**src/rtl/perf_sampler_pkg.sv**
```systemverilog
// Shared types and register offsets for the performance-counter sampler.
// sample_t is the widest {idx,value} record, used by software-facing views.
package perf_sampler_pkg;

    typedef enum logic [2:0] {
        IDLE,
        SELECT,
        READ,
        CAPTURE,
        DONE
    } sampler_state_t;

    localparam int SAMPLE_IDX_MAX_W   = 16;
    localparam int SAMPLE_VALUE_MAX_W = 32;

    typedef struct packed {
        logic [SAMPLE_IDX_MAX_W-1:0]   idx;
        logic [SAMPLE_VALUE_MAX_W-1:0] value;
    } sample_t;

    localparam logic [31:0] SEL_OFFSET  = 32'd0;
    localparam logic [31:0] DATA_OFFSET = 32'd4;

endpackage

```
**src/rtl/perf_counter_sampler_fifo.sv**
```systemverilog
// sample_fifo: synchronous first-word-fall-through FIFO with full/empty flags.
// A push into a full FIFO succeeds when a pop happens in the same cycle.
module sample_fifo #(
    parameter int WIDTH = 8,
    parameter int DEPTH = 8
) (
    input  logic             clk,
    input  logic             reset,
    input  logic             push,
    input  logic [WIDTH-1:0] push_data,
    input  logic             pop,
    output logic [WIDTH-1:0] pop_data,
    output logic             full,
    output logic             empty
);

    localparam int AW = $clog2(DEPTH);

    logic [WIDTH-1:0] mem [DEPTH];
    logic [AW:0]      wr_ptr;
    logic [AW:0]      rd_ptr;
    logic             do_pop;
    logic             do_push;

    // Pointers carry one wrap bit so full and empty are distinguishable.
    assign empty    = (wr_ptr == rd_ptr);
    assign full     = (wr_ptr[AW] != rd_ptr[AW]) && (wr_ptr[AW-1:0] == rd_ptr[AW-1:0]);
    assign do_pop   = pop && !empty;
    assign do_push  = push && (!full || do_pop);
    assign pop_data = mem[rd_ptr[AW-1:0]];

    always_ff @(posedge clk or posedge reset) begin
        if (reset) begin
            wr_ptr <= '0;
            rd_ptr <= '0;
        end else begin
            if (do_push) wr_ptr <= wr_ptr + 1'b1;
            if (do_pop)  rd_ptr <= rd_ptr + 1'b1;
        end
    end

    // NOTE: storage is deliberately left out of reset; the pointers alone define
    // which entries are valid, and a reset-free array maps onto plain RAM/flops.
    always_ff @(posedge clk) begin
        if (do_push) mem[wr_ptr[AW-1:0]] <= push_data;
    end

endmodule

```
**src/rtl/perf_counter_sampler.sv**
```systemverilog
// Periodic IO-bus sweeper that snapshots performance counters into a sample FIFO.
// Define PERF_SAMPLER_DELTA_EN to report per-counter deltas instead of raw values.
module perf_counter_sampler
    import perf_sampler_pkg::*;
#(
    parameter int          NUM_COUNTERS    = 1,
    parameter int          PRFC_WIDTH      = 32,
    parameter logic [31:0] BASE_ADDRESS    = 32'd0,
    parameter int          SAMPLE_INTERVAL = 1024,
    parameter int          FIFO_DEPTH      = 8
) (
    input  logic                          clk,
    input  logic                          reset,
    input  logic                          enable,
    input  logic                          sweep_req,
    output logic [31:0]                   io_address,
    output logic                          io_write_en,
    output logic [31:0]                   io_write_data,
    output logic                          io_read_en,
    input  logic [31:0]                   io_read_data,
    output logic                          sample_valid,
    input  logic                          sample_ready,
    output logic [$clog2(NUM_COUNTERS):0] sample_idx,
    output logic [PRFC_WIDTH-1:0]         sample_value,
    output logic                          busy,
    output logic [15:0]                   drop_count
);

    localparam int IDX_W   = $clog2(NUM_COUNTERS) + 1;
    localparam int TMR_W   = $clog2(SAMPLE_INTERVAL);
    localparam int ENTRY_W = IDX_W + PRFC_WIDTH;

    localparam logic [TMR_W-1:0] TMR_RELOAD = TMR_W'(SAMPLE_INTERVAL - 1);
    localparam logic [IDX_W-1:0] LAST_IDX   = IDX_W'(NUM_COUNTERS - 1);
    localparam logic [31:0]      SEL_ADDR   = BASE_ADDRESS + SEL_OFFSET;
    localparam logic [31:0]      DATA_ADDR  = BASE_ADDRESS + DATA_OFFSET;

    sampler_state_t         state;
    logic [IDX_W-1:0]       idx;
    logic [IDX_W-1:0]       next_idx;
    logic                   pending;
    logic [TMR_W-1:0]       timer;
    logic                   trigger;
    logic                   capture;
    logic                   drop;
    logic [PRFC_WIDTH-1:0]  raw_value;
    logic [PRFC_WIDTH-1:0]  capture_value;
    logic [ENTRY_W-1:0]     head;
    logic                   fifo_full;
    logic                   fifo_empty;

    // Interval timer: holds while disabled, fires on the cycle it sits at zero.
    always_ff @(posedge clk or posedge reset) begin
        if (reset) begin
            timer <= TMR_RELOAD;
        end else if (enable) begin
            timer <= (timer == '0) ? TMR_RELOAD : timer - 1'b1;
        end
    end

    assign trigger  = sweep_req || (enable && (timer == '0));
    assign next_idx = idx + 1'b1;

    always_ff @(posedge clk or posedge reset) begin
        if (reset) begin
            state         <= IDLE;
            idx           <= '0;
            pending       <= 1'b0;
            busy          <= 1'b0;
            io_address    <= '0;
            io_write_en   <= 1'b0;
            io_write_data <= '0;
            io_read_en    <= 1'b0;
        end else begin
            // NOTE: non-blocking defaults here are overridden by later assignments
            // in the same block; the last scheduled update wins, giving one-cycle strobes.
            io_address    <= '0;
            io_write_en   <= 1'b0;
            io_write_data <= '0;
            io_read_en    <= 1'b0;
            if (trigger && (state inside {SELECT, READ, CAPTURE})) pending <= 1'b1;

            case (state)
                IDLE: begin
                    if (trigger) begin
                        state       <= SELECT;
                        idx         <= '0;
                        busy        <= 1'b1;
                        io_write_en <= 1'b1;
                        io_address  <= SEL_ADDR;
                    end
                end
                SELECT: begin
                    state      <= READ;
                    io_read_en <= 1'b1;
                    io_address <= DATA_ADDR;
                end
                READ: state <= CAPTURE;
                CAPTURE: begin
                    if (idx == LAST_IDX) begin
                        state <= DONE;
                    end else begin
                        state         <= SELECT;
                        idx           <= next_idx;
                        io_write_en   <= 1'b1;
                        io_address    <= SEL_ADDR;
                        io_write_data <= 32'(next_idx);
                    end
                end
                DONE: begin
                    // A queued request chains straight into the next sweep.
                    if (pending || trigger) begin
                        state       <= SELECT;
                        idx         <= '0;
                        pending     <= 1'b0;
                        io_write_en <= 1'b1;
                        io_address  <= SEL_ADDR;
                    end else begin
                        state <= IDLE;
                        busy  <= 1'b0;
                    end
                end
                default: begin
                    state <= IDLE;
                    busy  <= 1'b0;
                end
            endcase
        end
    end

    assign capture   = (state == CAPTURE);
    assign raw_value = io_read_data[PRFC_WIDTH-1:0];

`ifdef PERF_SAMPLER_DELTA_EN
    localparam int PREV_W = (NUM_COUNTERS > 1) ? $clog2(NUM_COUNTERS) : 1;

    logic [PRFC_WIDTH-1:0] prev [NUM_COUNTERS];
    logic [PREV_W-1:0]     prev_sel;

    assign prev_sel      = idx[PREV_W-1:0];
    assign capture_value = raw_value - prev[prev_sel];

    // The baseline advances on every capture, even when the sample is dropped.
    always_ff @(posedge clk or posedge reset) begin
        if (reset) begin
            for (int k = 0; k < NUM_COUNTERS; k++) prev[k] <= '0;
        end else if (capture) begin
            prev[prev_sel] <= raw_value;
        end
    end
`else
    assign capture_value = raw_value;
`endif

    sample_fifo #(
        .WIDTH (ENTRY_W),
        .DEPTH (FIFO_DEPTH)
    ) u_fifo (
        .clk       (clk),
        .reset     (reset),
        .push      (capture),
        .push_data ({idx, capture_value}),
        .pop       (sample_ready),
        .pop_data  (head),
        .full      (fifo_full),
        .empty     (fifo_empty)
    );

    // A full FIFO still accepts the sample when the consumer pops in the same cycle.
    assign drop = capture && fifo_full && !sample_ready;

    always_ff @(posedge clk or posedge reset) begin
        if (reset) begin
            drop_count <= '0;
        end else if (drop && (drop_count != 16'hFFFF)) begin
            drop_count <= drop_count + 1'b1;
        end
    end

    assign sample_valid = !fifo_empty;
    assign sample_idx   = sample_valid ? head[ENTRY_W-1 -: IDX_W] : '0;
    assign sample_value = sample_valid ? head[PRFC_WIDTH-1:0] : '0;

endmodule

```
**config.mk**
```make
export PLATFORM = asap7
export DESIGN_NAME = perf_counter_sampler
export DESIGN_NICKNAME = d
export VERILOG_FILES = /design/src/rtl/perf_sampler_pkg.sv /design/src/rtl/perf_counter_sampler_fifo.sv /design/src/rtl/perf_counter_sampler.sv
export SDC_FILE = /design/constraint.sdc
export NUM_CORES = 1
export LEC_CHECK = 0
export ABC_CLOCK_PERIOD_IN_PS = 270
export BUFFER_PORTS_ARGS = -buffer_cell BUFx2_ASAP7_75t_R
export CAP_MARGIN = 20
export CORE_MARGIN = 1
export CORE_UTILIZATION = 35
export CORNER = BC
export CTS_CLUSTER_DIAMETER = 25
export DETAILED_ROUTE_END_ITERATION = 8
export PLACE_DENSITY_LB_ADDON = 0.2
export SYNTH_ARGS = -nofsm -noshare
export SYNTH_HDL_FRONTEND = slang
export SYNTH_SLANG_ARGS = --single-unit
```
**constraint.sdc**
```tcl
# times in ps, capacitances in fF
create_clock -name clk -period 270 [get_ports clk]
set_clock_uncertainty 10 [all_clocks]
set_input_delay 27 -clock clk [delete_from_list [all_inputs] [get_ports clk]]
set_output_delay 27 -clock clk [all_outputs]
set_load 5 [all_outputs]
```
# Word-level counts from Yosys, hierarchy flattened
# Memory sizes are Yosys's and may differ from the RTL's.
# Index checks and enable logic that the tools add are counted.
# totals
wordCells	78
mem_bits_rw	264
mem_count	1
regBits	106
inputBits	37
# classes
bitwise	1
n_eq_ne	11
n_reduce_logical	21
mux	27
n_addsub	5
# memory_table
memory	words	word_bits	read_ports	rd_clocked_by_memory_dff	wr	line	rtl
u_fifo.mem	8	33	1	0	1	perf_counter_sampler_fifo.sv:19	logic [WIDTH-1:0] mem [DEPTH];
# op_table
cell	count
$mux 32	1
$mux 1	18
$add 16x1->16 const B	1
$ne 16x16->1 const B	1
$pmux 3 s5	1
$logic_not 10->1	1
$mux 10	1
$sub 10x1->10 const B	1
$mux 3	3
$pmux 1 s3	3
$add 4x1->4 const B	2
$logic_and 1x1->1	8
$eq 3x2->1 const B	2
$ne 2x2->1 const B	3
$reduce_and 3->1	2
$reduce_bool 3->1	2
$eq 4x4->1	1
$eq 3x1->1 const B	1
$eq 3x3->1	1
$eq 3x3->1 const B	1
$logic_not 1->1	3
$logic_not 3->1	1
$logic_or 1x1->1	3
$reduce_or 3->1	1
3 further kinds	3

# Logic depth before layout (Yosys ltp)
# Gate-level depths: netlist (run 1).
# logic_depth
ltp_word	7
depth_mapped	9
depth_no_buf	6

# Cells and area by module
# Synthesis (run 1) repeated with hierarchy kept, for this count alone.
# hier_totals
cells_unflattened	1870
area_unflattened_um2	226.850
# by_module_without_submodules
mod	instances	cells_each	area_per_inst_um2	seq_area_each_um2
sample_fifo	1	1626	195.839	80.015
perf_counter_sampler	1	244	31.012	12.510

# Least setup slack after synthesis (run 1)
# OpenSTA, ideal clock, no wires.
# synth_timing
path_kind	register to register
start	reg u_fifo.wr_ptr[3]
end	reg drop_count[12]
stages_incl_launch_ff	7
t_arrival_ps	212.4
path_slack_ps	32.9
synth_period_minus_slack_ps	237.1
required_time_ps	245.3
path_cell_list	DFFASRHQNx1 > XNOR2x2 > OR5x1 > BUFx6f > OR5x1 > NOR2x1 > XNOR2x2
# synth_between
elab_chain_len	5
# synth_lines
item	line	rtl
from (decl)	perf_counter_sampler_fifo.sv:20	logic [AW:0] wr_ptr;
from (signal assigned)	perf_counter_sampler_fifo.sv:37	if (do_push) wr_ptr <= wr_ptr + 1'b1;
$ne 1x1->1	perf_counter_sampler_fifo.sv:27	assign full = (wr_ptr[AW] != rd_ptr[AW]) && (wr_ptr[AW-1:0] == rd_ptr[AW-1:0]);
$logic_and 1x1->1	perf_counter_sampler_fifo.sv:27	
$logic_and 1x1->1 (2 in a row)	perf_counter_sampler.sv:170	assign drop = capture && fifo_full && !sample_ready;
$logic_and 1x1->1	perf_counter_sampler.sv:175	end else if (drop && (drop_count != 16'hFFFF)) begin
to (signal assigned)	perf_counter_sampler.sv:176	drop_count <= drop_count + 1'b1;
to (decl)	perf_counter_sampler.sv:26	output logic [15:0] drop_count
# No other way between the ends.
# A chain may end at the register's enable or synchronous reset.

# Final worst setup path (run 1)
# layout_timing
start	reg u_fifo.rd_ptr[0]
end	out sample_value[28]
# layout_between
elab_chain_len	2
# layout_lines
item	line	rtl
from (decl)	perf_counter_sampler_fifo.sv:21	logic [AW:0] rd_ptr;
from (signal assigned)	perf_counter_sampler_fifo.sv:38	if (do_pop) rd_ptr <= rd_ptr + 1'b1;
$mem_v2 8x33 or $eq 4x4->1 (tied branches)	-	
$mux 32 (*)	perf_counter_sampler.sv:182	assign sample_value = sample_valid ? head[PRFC_WIDTH-1:0] : '0;
to (decl)	perf_counter_sampler.sv:24	output logic [PRFC_WIDTH-1:0] sample_value,
# Mark *: on every way between the ends. The rest lies on a longest branch, timed or not.

==> impl_metrics.tcl, run 1 <==
set metrics [dict create \
    synth_area_um2 204 \
    synth.largest_area_cell "DFFHQNx1" \
    yosys-top-cells-area "DFFHQNx1 (37%), OAI22x1 (16%), DFFASRHQNx1 (7.6%), OA211x2 (7.3%), NAND2x1 (7.3%)" \
    core_area_um2 579 \
    clk_pin_slew_ps 17 \
    initial_core_util_pct 35.2 \
    diodes 0 \
    arrival_ps 271 \
    cp_slowest_cell "DFFASRHQNx1" \
    cts_made_buffers 18 \
    slew_headroom_pct 51.3 \
    io_pins 154 \
    register_area_um2 90.2 \
    die_area_um2 683 \
    final_nets 1721 \
    avgSynthCellArea_um2 0.144 \
    design_area_um2 239 \
    cpPeakStageDelay_ps 46 \
    power_leakage_nw 142 \
    first_pass_iters 4 \
    area_delta_synth_final_pct 17.1 \
    hold_slack_ps 2.04 \
    crit_chain "BUFx6f -> BUFx10 -> NAND2x1 -> OA211x2 -> OR3x1 -> OA211x2 -> BUFx3" \
    grt_overflow 0 \
    ir_drop_v 0.00952 \
    filler_cell_count 2778 \
    clock_path_buffers 3 \
    ant_nets 0 \
    crit_fanout 38 \
    synthCells 1417 \
    placed_area_um2 214 \
    wl_per_cell_um 2.78 \
    fp-row-count 89 \
    setup_violations 33 \
    ys.flop_type "DFFHQNx1" \
    io_buffers 89 \
    synth_seq_cells 297 \
    dpl.hpwl_um 3250 \
    h-tree-depth 1 \
    critPathKind "reg2out" \
    dp_cells 1685 \
    vias 14500 \
    critPathTopFamily "buffers and inverters" \
    yosysTopAreaCellShare_pct 36.6 \
    worst_slew_pin_slew_ps 156 \
    setup_tns_ps -1102 \
    outcome "complete, but fails checks" \
    instances_no_fill 1871 \
    dp_slack_ps 8.81 \
    critPathCaptureType "primary output" \
    drv_slew 0 \
    root_buffer "BUFx8" \
    vias_per_cell 7.73 \
    violations "setup timing" \
    clock_latency_ps 67 \
    yosysUniqueCellTypes 37 \
    rsz0062_at_grt "true" \
    groute.usage.overall_pct 8.80 \
    worst-path-buf-inv 3 \
    cts_sinks 297 \
    yosysWarningCount 1 \
    layout_setup_ws_ps -38.2 \
    powerDensity_nw_per_um2 45000 \
    grt_start_max_net_pins 73 \
    yosysSeqAreaShare_pct 44.3 \
    drtIter0Drc 289 \
    hp-class "in2reg" \
    hold_viol 0 \
    drcViolationCount 0 \
    layout_commonest_cell "DFFHQNx1" \
    postSynth.asyncResetShare_pct 13.8 \
    grt_pass1_wl_um 7500 \
    cp.required_ps 233 \
    multi_input_area_um2 93.0 \
    die_h_um 26.1 \
    cts_tree "done" \
    post-route-period-util_pct 114 \
    max_cap_viol_count 0 \
    fp.dieW_um 26.1 \
    layout_common_cells "DFFHQNx1 (256), OAI22x1 (225), BUFx2 (179), NAND2x1 (165), OA211x2 (128)" \
    post-route-min-period_ps 308 \
    grt_pass1_vias 12900 \
    startpoint_type "flip-flop" \
    cpMostUsedCell "OA211x2" \
    place.gp.congestion 0.547 \
    fmax_ghz 3.24 \
    finalWirelength_um 5190 \
    drive_gt1_share_pct 34.5 \
]
[layer usage]
| layer | up-vias | global-route usage [%] | part of all wire (%) | wire (um) |
|---|---|---|---|---|
| M2 | 8250 | 21.6 | 42 | 2170 |
| M4 | 123 | 1.63 | 6.6 | 345 |
| M7 | - | 0 | 0 | 0 |
| M1 | 5352 | - | - | - |
| M6 | 0 | 0 | 0 | 0 |
| M3 | 731 | 17.9 | 49 | 2540 |
| M5 | 0 | 1.62 | 2.7 | 140 |
[worst register-to-register path: stages (launching register included)]
cell and delay, ps:
DFFASRHQNx1 46, BUFx3 20, BUFx3 14, XOR2x2 18, OR5x2 45, BUFx3 20, OR5x1 40, NOR2x1 16
XNOR2x2 24
[repair_timing]
| action | 4_1_cts | 5_1_grt |
|---|---|---|
| cloned | 7 | 8 |
| resized for setup | 123 | 43 |
| hold buffers | 121 | 0 |
| endpoints found under the setup margin | 33 | 77 |
| pin swaps | 24 | 8 |
| hold endpoints to repair | 280 | 0 |
| setup buffers | 13 | 10 |
[cells in the mapped netlist (2+ instances only)]
| cell type | count |
|---|---|
| AND4x1 | 3 |
| BUFx12f | 3 |
| XNOR2x2 | 28 |
| AOI21x1 | 35 |
| AOI211x1 | 2 |
| BUFx4f | 10 |
| OA21x2 | 3 |
| AND3x1 | 15 |
| BUFx3 | 36 |
| AND2x2 | 40 |
| INVx1 | 126 |
| OR5x1 | 6 |
| AND5x1 | 2 |
| NAND2x1 | 170 |
| AO32x1 | 32 |
| OAI21x1 | 4 |
| OR2x2 | 4 |
| NOR2x1 | 9 |
| OAI22x1 | 225 |
| AO21x1 | 34 |
| DFFASRHQNx1 | 41 |
| OR3x1 | 47 |
| DFFHQNx1 | 256 |
| BUFx2 | 137 |
| XOR2x2 | 5 |
| OA211x2 | 128 |
| OR4x1 | 5 |
| BUFx6f | 2 |
[power by group]
group | switching [mW] | internal, mW | leakage [nW] | total [mW]
clock network | 0.617 | 0.743 | 7.29 | 1.36
registers | 0.621 | 3.10 | 43.1 | 3.72
logic | 2.80 | 2.86 | 91.5 | 5.66
[final timing paths]
kind / startpoint / end / slack [ps] / cells past startpoint
max reg2reg: u_fifo.rd_ptr[0] / drop_count[12] / 4 / 8
min: io_read_data[29] / u_fifo.mem[6][29] / 2 / 5
max: u_fifo.rd_ptr[0] / sample_value[28] / -38 / 7
min in group asynchronous: reset / timer[3] / 12 / 5
min reg2reg: u_fifo.mem[5][11] / u_fifo.mem[5][11] / 25 / 1
max in group asynchronous: reset / u_fifo.wr_ptr[2] / 182 / 6
[cell families (layout without fill, tap and decap cells)]
kind of cell	after synthesis	after routing	share of synthesized area, %
xor gates and xnor gates	35	35	2.77
buffers and inverters	315	488	10.3
other	2	105	0.0429
DFF	297	297	44.3
and+or+nand+nor	305	305	13.4
AOI/OAI and AO/OA	463	463	29.3
[per-stage QoR]
stage          total power, mW  util [%]
2_1_floorplan             7.78         -
3_3_place_gp              8.62      36.9
3_5_place_dp              8.63      36.9
4_1_cts                   10.5      40.7
5_1_grt                   11.1      41.2
6_report                  10.7      41.2
[cell type report]
cell class	count	area share, %
clock buffers	25	2.94
clock inverters	4	0.232
multi-input cells	803	39.0
inverters	127	2.37
repair buffers	332	13.6
well taps	178	2.17
flip-flops and latches	297	37.8
tie cells	105	1.92
[registers in the layout, summed over array words and instances (netlist names)]
signal,count
u_fifo.mem,256
drop_count,16
timer,10
u_fifo.rd_ptr,4
u_fifo.wr_ptr,4
state,3
busy,1
io_address,1
io_write_en,1
pending,1
No activity file was read; power rests on OpenSTA's default activity.
==> run 2: changes to the inputs <==
--- a/config.mk
+++ b/config.mk
@@ -5,6 +5,7 @@
 export SDC_FILE = /design/constraint.sdc
 export NUM_CORES = 1
 export LEC_CHECK = 0
+export ABC_AREA = 1
 export ABC_CLOCK_PERIOD_IN_PS = 270
 export BUFFER_PORTS_ARGS = -buffer_cell BUFx2_ASAP7_75t_R
 export CAP_MARGIN = 20
@@ -12,6 +13,7 @@
 export CORE_UTILIZATION = 35
 export CORNER = BC
 export CTS_CLUSTER_DIAMETER = 25
+export CTS_CLUSTER_SIZE = 28
 export DETAILED_ROUTE_END_ITERATION = 8
 export PLACE_DENSITY_LB_ADDON = 0.2
 export SYNTH_ARGS = -nofsm -noshare
==> run 2 against run 1 <==
  * The flow still finishes with violations (setup timing)
  * Setup slack better by 8.4 ps
  * Power is 7.7% higher
  * Global-route usage is 0.33 points lower
  * Largest cell class unchanged
  * Utilization is 3.1 points lower
  * Largest power group unchanged
  * Clock power is 21% lower
  * Synthesized area is 35% higher
  * Critical endpoint is now sample_value[10]
  * Maximum frequency is 2.8% higher
  * Count of clock-buffer cells in the layout is 5 lower
  * Combinational power is 27% higher
  * Routed wire length is 24% higher
==> impl_metrics.tcl, run 2 <==
set metrics [dict create \
    outcome "complete, but fails checks" \
    violations "setup timing" \
    startpoint_type "flip-flop" \
    powerDensity_nw_per_um2 38900 \
    wl_per_cell_um 2.53 \
    filler_cell_count 3877 \
    grt_overflow 0 \
    postSynth.asyncResetShare_pct 13.8 \
    hold_viol 0 \
    grt_start_max_net_pins 69 \
    drive_gt1_share_pct 19.2 \
    post-route-period-util_pct 111 \
    grt_pass1_vias 17200 \
    drtIter0Drc 233 \
    vias 18300 \
    layout_setup_ws_ps -29.8 \
    grt_pass1_wl_um 9710 \
    initial_core_util_pct 35.4 \
    first_pass_iters 4 \
    largest_register_ffs 256 \
    synth.largest_area_cell "DFFHQNx1" \
    synthCells 2148 \
    yosysWarningCount 1 \
    avgSynthCellArea_um2 0.128 \
    power_leakage_nw 173 \
    drcViolationCount 0 \
    setup_tns_ps -815 \
    core_area_um2 779 \
    area_delta_synth_final_pct 8.00 \
    cp.required_ps 233 \
    crit_fanout 28 \
    setup_violations 32 \
    post-route-min-period_ps 300 \
    synth_commonest_cells "OAI21x1 (328), NAND2x1 (315), INVx1 (297), DFFHQNx1 (256), NAND3x1 (239)" \
    clock_latency_ps 66 \
    fmax_ghz 3.34 \
    dpl.hpwl_um 3880 \
    instances_no_fill 2544 \
    ys.flop_type "DFFHQNx1" \
    cts_tree "done" \
    yosysMostFrequentCell "OAI21x1" \
    fp.dieW_um 30.1 \
    critPathCaptureType "primary output" \
    arrival_ps 263 \
    yosys-top-cells-area "DFFHQNx1 (27%), NAND3x1 (14%), OAI21x1 (14%), NAND2x1 (10%), AO21x1 (6.2%)" \
    max_cap_viol_count 0 \
    yosysUniqueCellTypes 31 \
    design_area_um2 298 \
    worst_slew_pin_slew_ps 167 \
    die_h_um 30.1 \
    post-route-util_pct 38.2 \
    critPathKind "reg2out" \
    groute.usage.overall_pct 8.47 \
    die_area_um2 903 \
    fp-row-count 103 \
    layout_commonest_cell "OAI21x1" \
    placed_area_um2 284 \
    hp-class "in2reg" \
    finalWirelength_um 6440 \
    dp_cells 2436 \
    layout_common_cells "OAI21x1 (328), NAND2x1 (315), INVx1 (292), DFFHQNx1 (256), NAND3x1 (239)" \
    drv_slew 0 \
    place.gp.congestion 0.530 \
    ant_nets 0 \
    cts_sinks 297 \
    h-tree-depth 1 \
    io_pins 154 \
    yosysSeqAreaShare_pct 32.7 \
    synth_seq_cells 297 \
    yosysTopAreaCellShare_pct 27.1 \
    ir_drop_v 0.0165 \
    root_buffer "BUFx8" \
    vias_per_cell 7.20 \
    synth_area_um2 276 \
    clock_path_buffers 3 \
    cts_made_buffers 14 \
    diodes 0 \
    slew_headroom_pct 47.8 \
    rsz0062_at_grt "true" \
    final_nets 2318 \
    io_buffers 89 \
    clk_pin_slew_ps 19 \
]
## run 2: stage by stage
| step | hold slack (ps) | setup WS, ps | power, mW |
|---|---|---|---|
| floorplan | 19.9 | 33.4 | 9.29 |
| global placement | 29.7 | 12.1 | 10.3 |
| detailed placement | 29.7 | 13.3 | 10.3 |
| CTS | 0.923 | -33.3 | 11.6 |
| global route | 2.17 | -41.9 | 12.0 |
| finish | 5.47 | -29.8 | 11.6 |
## run 2: cells by family (layout without fill, tap and decap cells)
family / count (synthesis) / in the layout / synth area share, %
compound gates: 634 / 634 / 24.5
xor+xnor: 31 / 31 / 1.81
buf+inv: 560 / 595 / 13.2
flops: 297 / 297 / 32.7
other cells: 2 / 105 / 0.0317
simple gates: 624 / 624 / 27.8
## run 2: cell type report
type | instances | area, um2 | share of cell area [%]
clock buffers | 20 | 4.74 | 1.59
clock inverters | 1 | 0.321 | 0.108
inverters | 298 | 13.2 | 4.44
multi-input cells | 1289 | 149 | 50.2
flip-flops and latches | 297 | 90.2 | 30.3
well taps | 258 | 7.52 | 2.53
tie cells | 105 | 4.59 | 1.54
repair buffers | 276 | 27.7 | 9.31
## run 2: critical path, cell delays in order, from the launching register on
cell and delay (ps):
DFFASRHQNx1 40, BUFx3 20, BUFx6f 22, BUFx12f 23, AO21x1 24, AO21x1 17
AOI21x1 10, BUFx3 18
## run 2: power breakdown
part / switching [mW] / internal [mW]
registers: 0.323 / 2.96
clock network: 0.587 / 0.486
logic: 4.56 / 2.64
## run 2: final timing paths
| check | from | endpoint | slack [ps] | cells after the start |
|---|---|---|---|---|
| min reg2reg | pending | pending | 30 | 1 |
| max reg2reg | u_fifo.rd_ptr[0] | u_fifo.mem[4][15] | 7 | 11 |
| min in group asynchronous | reset | u_fifo.rd_ptr[1] | 7 | 3 |
| max | u_fifo.rd_ptr[0] | sample_value[10] | -30 | 7 |
| max in group asynchronous | reset | drop_count[12] | 181 | 4 |
| min | io_read_data[15] | u_fifo.mem[6][15] | 5 | 5 |
## run 2: routing by layer
metal	part of all wire, %	up-vias	wire [um]	GRT usage, %
M3	49	738	3180	17.8
M5	1.9	0	125	1.03
M1	-	6934	-	-
M7	0	-	0	0
M6	0	0	0	0
M4	6.5	106	417	1.54
M2	42	10500	2720	20.7
## run 2: timing repair
item	in CTS	in global routing
setup buffers	4	2
endpoints found under the hold margin	278	0
pin swaps	3	3
cloned	3	2
setup endpoints to repair	32	36
hold buffers	76	0
gates resized for setup	54	9
==> run 3: changes to the inputs <==
--- a/config.mk
+++ b/config.mk
@@ -9,6 +9,8 @@
 export ABC_CLOCK_PERIOD_IN_PS = 270
 export BUFFER_PORTS_ARGS = -buffer_cell BUFx2_ASAP7_75t_R
 export CAP_MARGIN = 20
+export CELL_PAD_IN_SITES_DETAIL_PLACEMENT = 1
+export CELL_PAD_IN_SITES_GLOBAL_PLACEMENT = 2
 export CORE_MARGIN = 1
 export CORE_UTILIZATION = 35
 export CORNER = BC
==> run 3 against run 2 <==
  * The run still ends with setup timing unresolved
  * Clock power about the same
  * Largest cell class unchanged
  * Sequential power hardly changed
  * Worst hold slack improved by 0.22 ps
  * Final area rose by 0.89%
  * Via count rose by 1.4%
  * Critical path depth unchanged
  * Cell count did not move
  * Count of clock-buffer cells in the layout is the same
  * Utilization is 0.34 points higher
==> impl_metrics.tcl, run 3 (same netlist as run 2, synthesis figures left out) <==
set metrics [dict create \
    outcome "complete, but fails checks" \
    violations "setup timing" \
    vias_per_cell 7.30 \
    critPathCaptureType "primary output" \
    ant_nets 0 \
    dp_slack_ps 10.4 \
    groute.usage.overall_pct 9.06 \
    wl_per_cell_um 2.71 \
    fmax_ghz 3.28 \
    dp_cells 2423 \
    clock_path_buffers 3 \
    grt_overflow 0 \
    cp_slowest_cell "DFFASRHQNx1" \
    critPathKind "reg2out" \
    setup_tns_ps -918 \
    drtIter0Drc 209 \
    ir_drop_v 0.0116 \
    diodes 0 \
    core_area_um2 779 \
    worst_slew_pin_slew_ps 115 \
    fp.dieW_um 30.1 \
    cts_made_buffers 14 \
    first_pass_iters 6 \
    slew_headroom_pct 64.0 \
    crit_chain "BUFx3 -> BUFx3 -> BUFx16f -> AO21x1 -> AO21x1 -> AOI21x1 -> BUFx3" \
    grt_start_max_net_pins 70 \
    startpoint_type "flip-flop" \
    r2r_cells 10 \
    arrival_ps 268 \
    layout_setup_ws_ps -34.8 \
    hold_slack_ps 5.69 \
    fp-row-count 103 \
    drcViolationCount 0 \
    min_to "u_fifo.mem[6][28]" \
    clock_latency_ps 66 \
    cp.required_ps 233 \
    cpPeakStageDelay_ps 45 \
    powerDensity_nw_per_um2 39200 \
    io_pins 154 \
    h-tree-depth 1 \
    grt_pass1_vias 17700 \
    power_leakage_nw 178 \
    timing.rr.end "u_fifo.mem[3][6]" \
    vias 18600 \
    cts_tree "done" \
    dpl.hpwl_um 3980 \
    cts_sinks 297 \
    largest_register_ffs 256 \
    root_buffer "BUFx8" \
    filler_cell_count 4712 \
    hold_viol 0 \
    placed_area_um2 284 \
    instances_no_fill 2544 \
    design_area_um2 300 \
    cp-startpoint "u_fifo.rd_ptr[0]" \
    hp-start "io_read_data[28]" \
    place.gp.congestion 0.526 \
    rrSetupSlack_ps 6 \
    die_h_um 30.1 \
    total_power_mw 11.8 \
    io_buffers 89 \
    multi_input_area_um2 149 \
    setup_violations 32 \
    final_nets 2318 \
    clk_pin_slew_ps 27 \
    initial_core_util_pct 35.4 \
    area_delta_synth_final_pct 8.96 \
    reg2reg_from "u_fifo.rd_ptr[0]" \
    max_cap_viol_count 0 \
    worstHoldPathCells 5 \
    critPathTopFamily "buffers and inverters" \
    drive_gt1_share_pct 19.1 \
    post-route-period-util_pct 113 \
    drv_slew 0 \
    die_area_um2 903 \
    post-route-util_pct 38.5 \
    rsz0062_at_grt "true" \
    cpMostUsedCell "BUFx3" \
    register_area_um2 90.2 \
    finalWirelength_um 6890 \
    grt_pass1_wl_um 10300 \
    post-route-min-period_ps 305 \
    layout_commonest_cell "OAI21x1" \
    worst-path-buf-inv 4 \
    crit_fanout 69 \
    hp-class "in2reg" \
    layout_common_cells "OAI21x1 (328), NAND2x1 (315), INVx1 (292), DFFHQNx1 (256), NAND3x1 (238)" \
]
run 3: cell count changes in the layout (fill, tap and decap cells not counted), moves of 2 or more:
| cell | change |
|---|---|
| BUFx12f | +4 |
| BUFx4f | -3 |
| BUFx16f | +4 |
| AO21x1 | +2 |
| BUFx24 | +4 |
| BUFx6f | -7 |
| AO21x2 | -2 |
run 3: what timing repair did:
action,CTS,global route
endpoints found under the setup margin,32,91
cloned,6,3
pin swaps,1,30
setup buffers,5,12
hold endpoints to repair,284,0
gates resized for setup,56,7
hold buffers,75,0
run 3: layout make-up:
class                      instances  area share [%]
timing repair buffer             276            10.1
clock buffer                      20            1.58
tap                              258            2.51
clock inverter                     1           0.107
sequential                       297            30.0
inverter                         298            4.40
tie                              105            1.53
multi-input combinational       1289            49.8
run 3: power breakdown:
group	internal, mW	switching [mW]
Clock	0.486	0.594
Sequential	2.96	0.326
Combinational	2.76	4.64
Total	6.21	5.56
run 3: worst max path at each step:
stage	slack, ps	endpoint	depth (start not counted)
after global placement	14	u_fifo.mem[2][10]	8
after CTS	-39	sample_value[16]	8
after floorplan	33	sample_value[10]	6
final	-35	sample_value[5]	7
after global routing	-43	sample_value[16]	8
after detailed placement	10	u_fifo.mem[7][18]	8
run 3: per-layer routing:
layer / up-vias / routed length, um / track usage (%)
M7: - / 0 / 0
M6: 0 / 0 / 0
M5: 0 / 112 / 1.15
M4: 107 / 335 / 1.21
M3: 614 / 3460 / 19.6
M2: 10900 / 2980 / 21.8
M1: 6933 / - / -
run 3: worst register-to-register path, stage by stage, from the launching register on:
cell and delay, ps:
DFFASRHQNx1 45, BUFx3 19, XOR2x2 21, BUFx3 15, NOR3x1 15, AOI21x1 24
NAND2x2 24, BUFx3 18, BUFx10 20, OAI21x1 30, NAND2x1 12
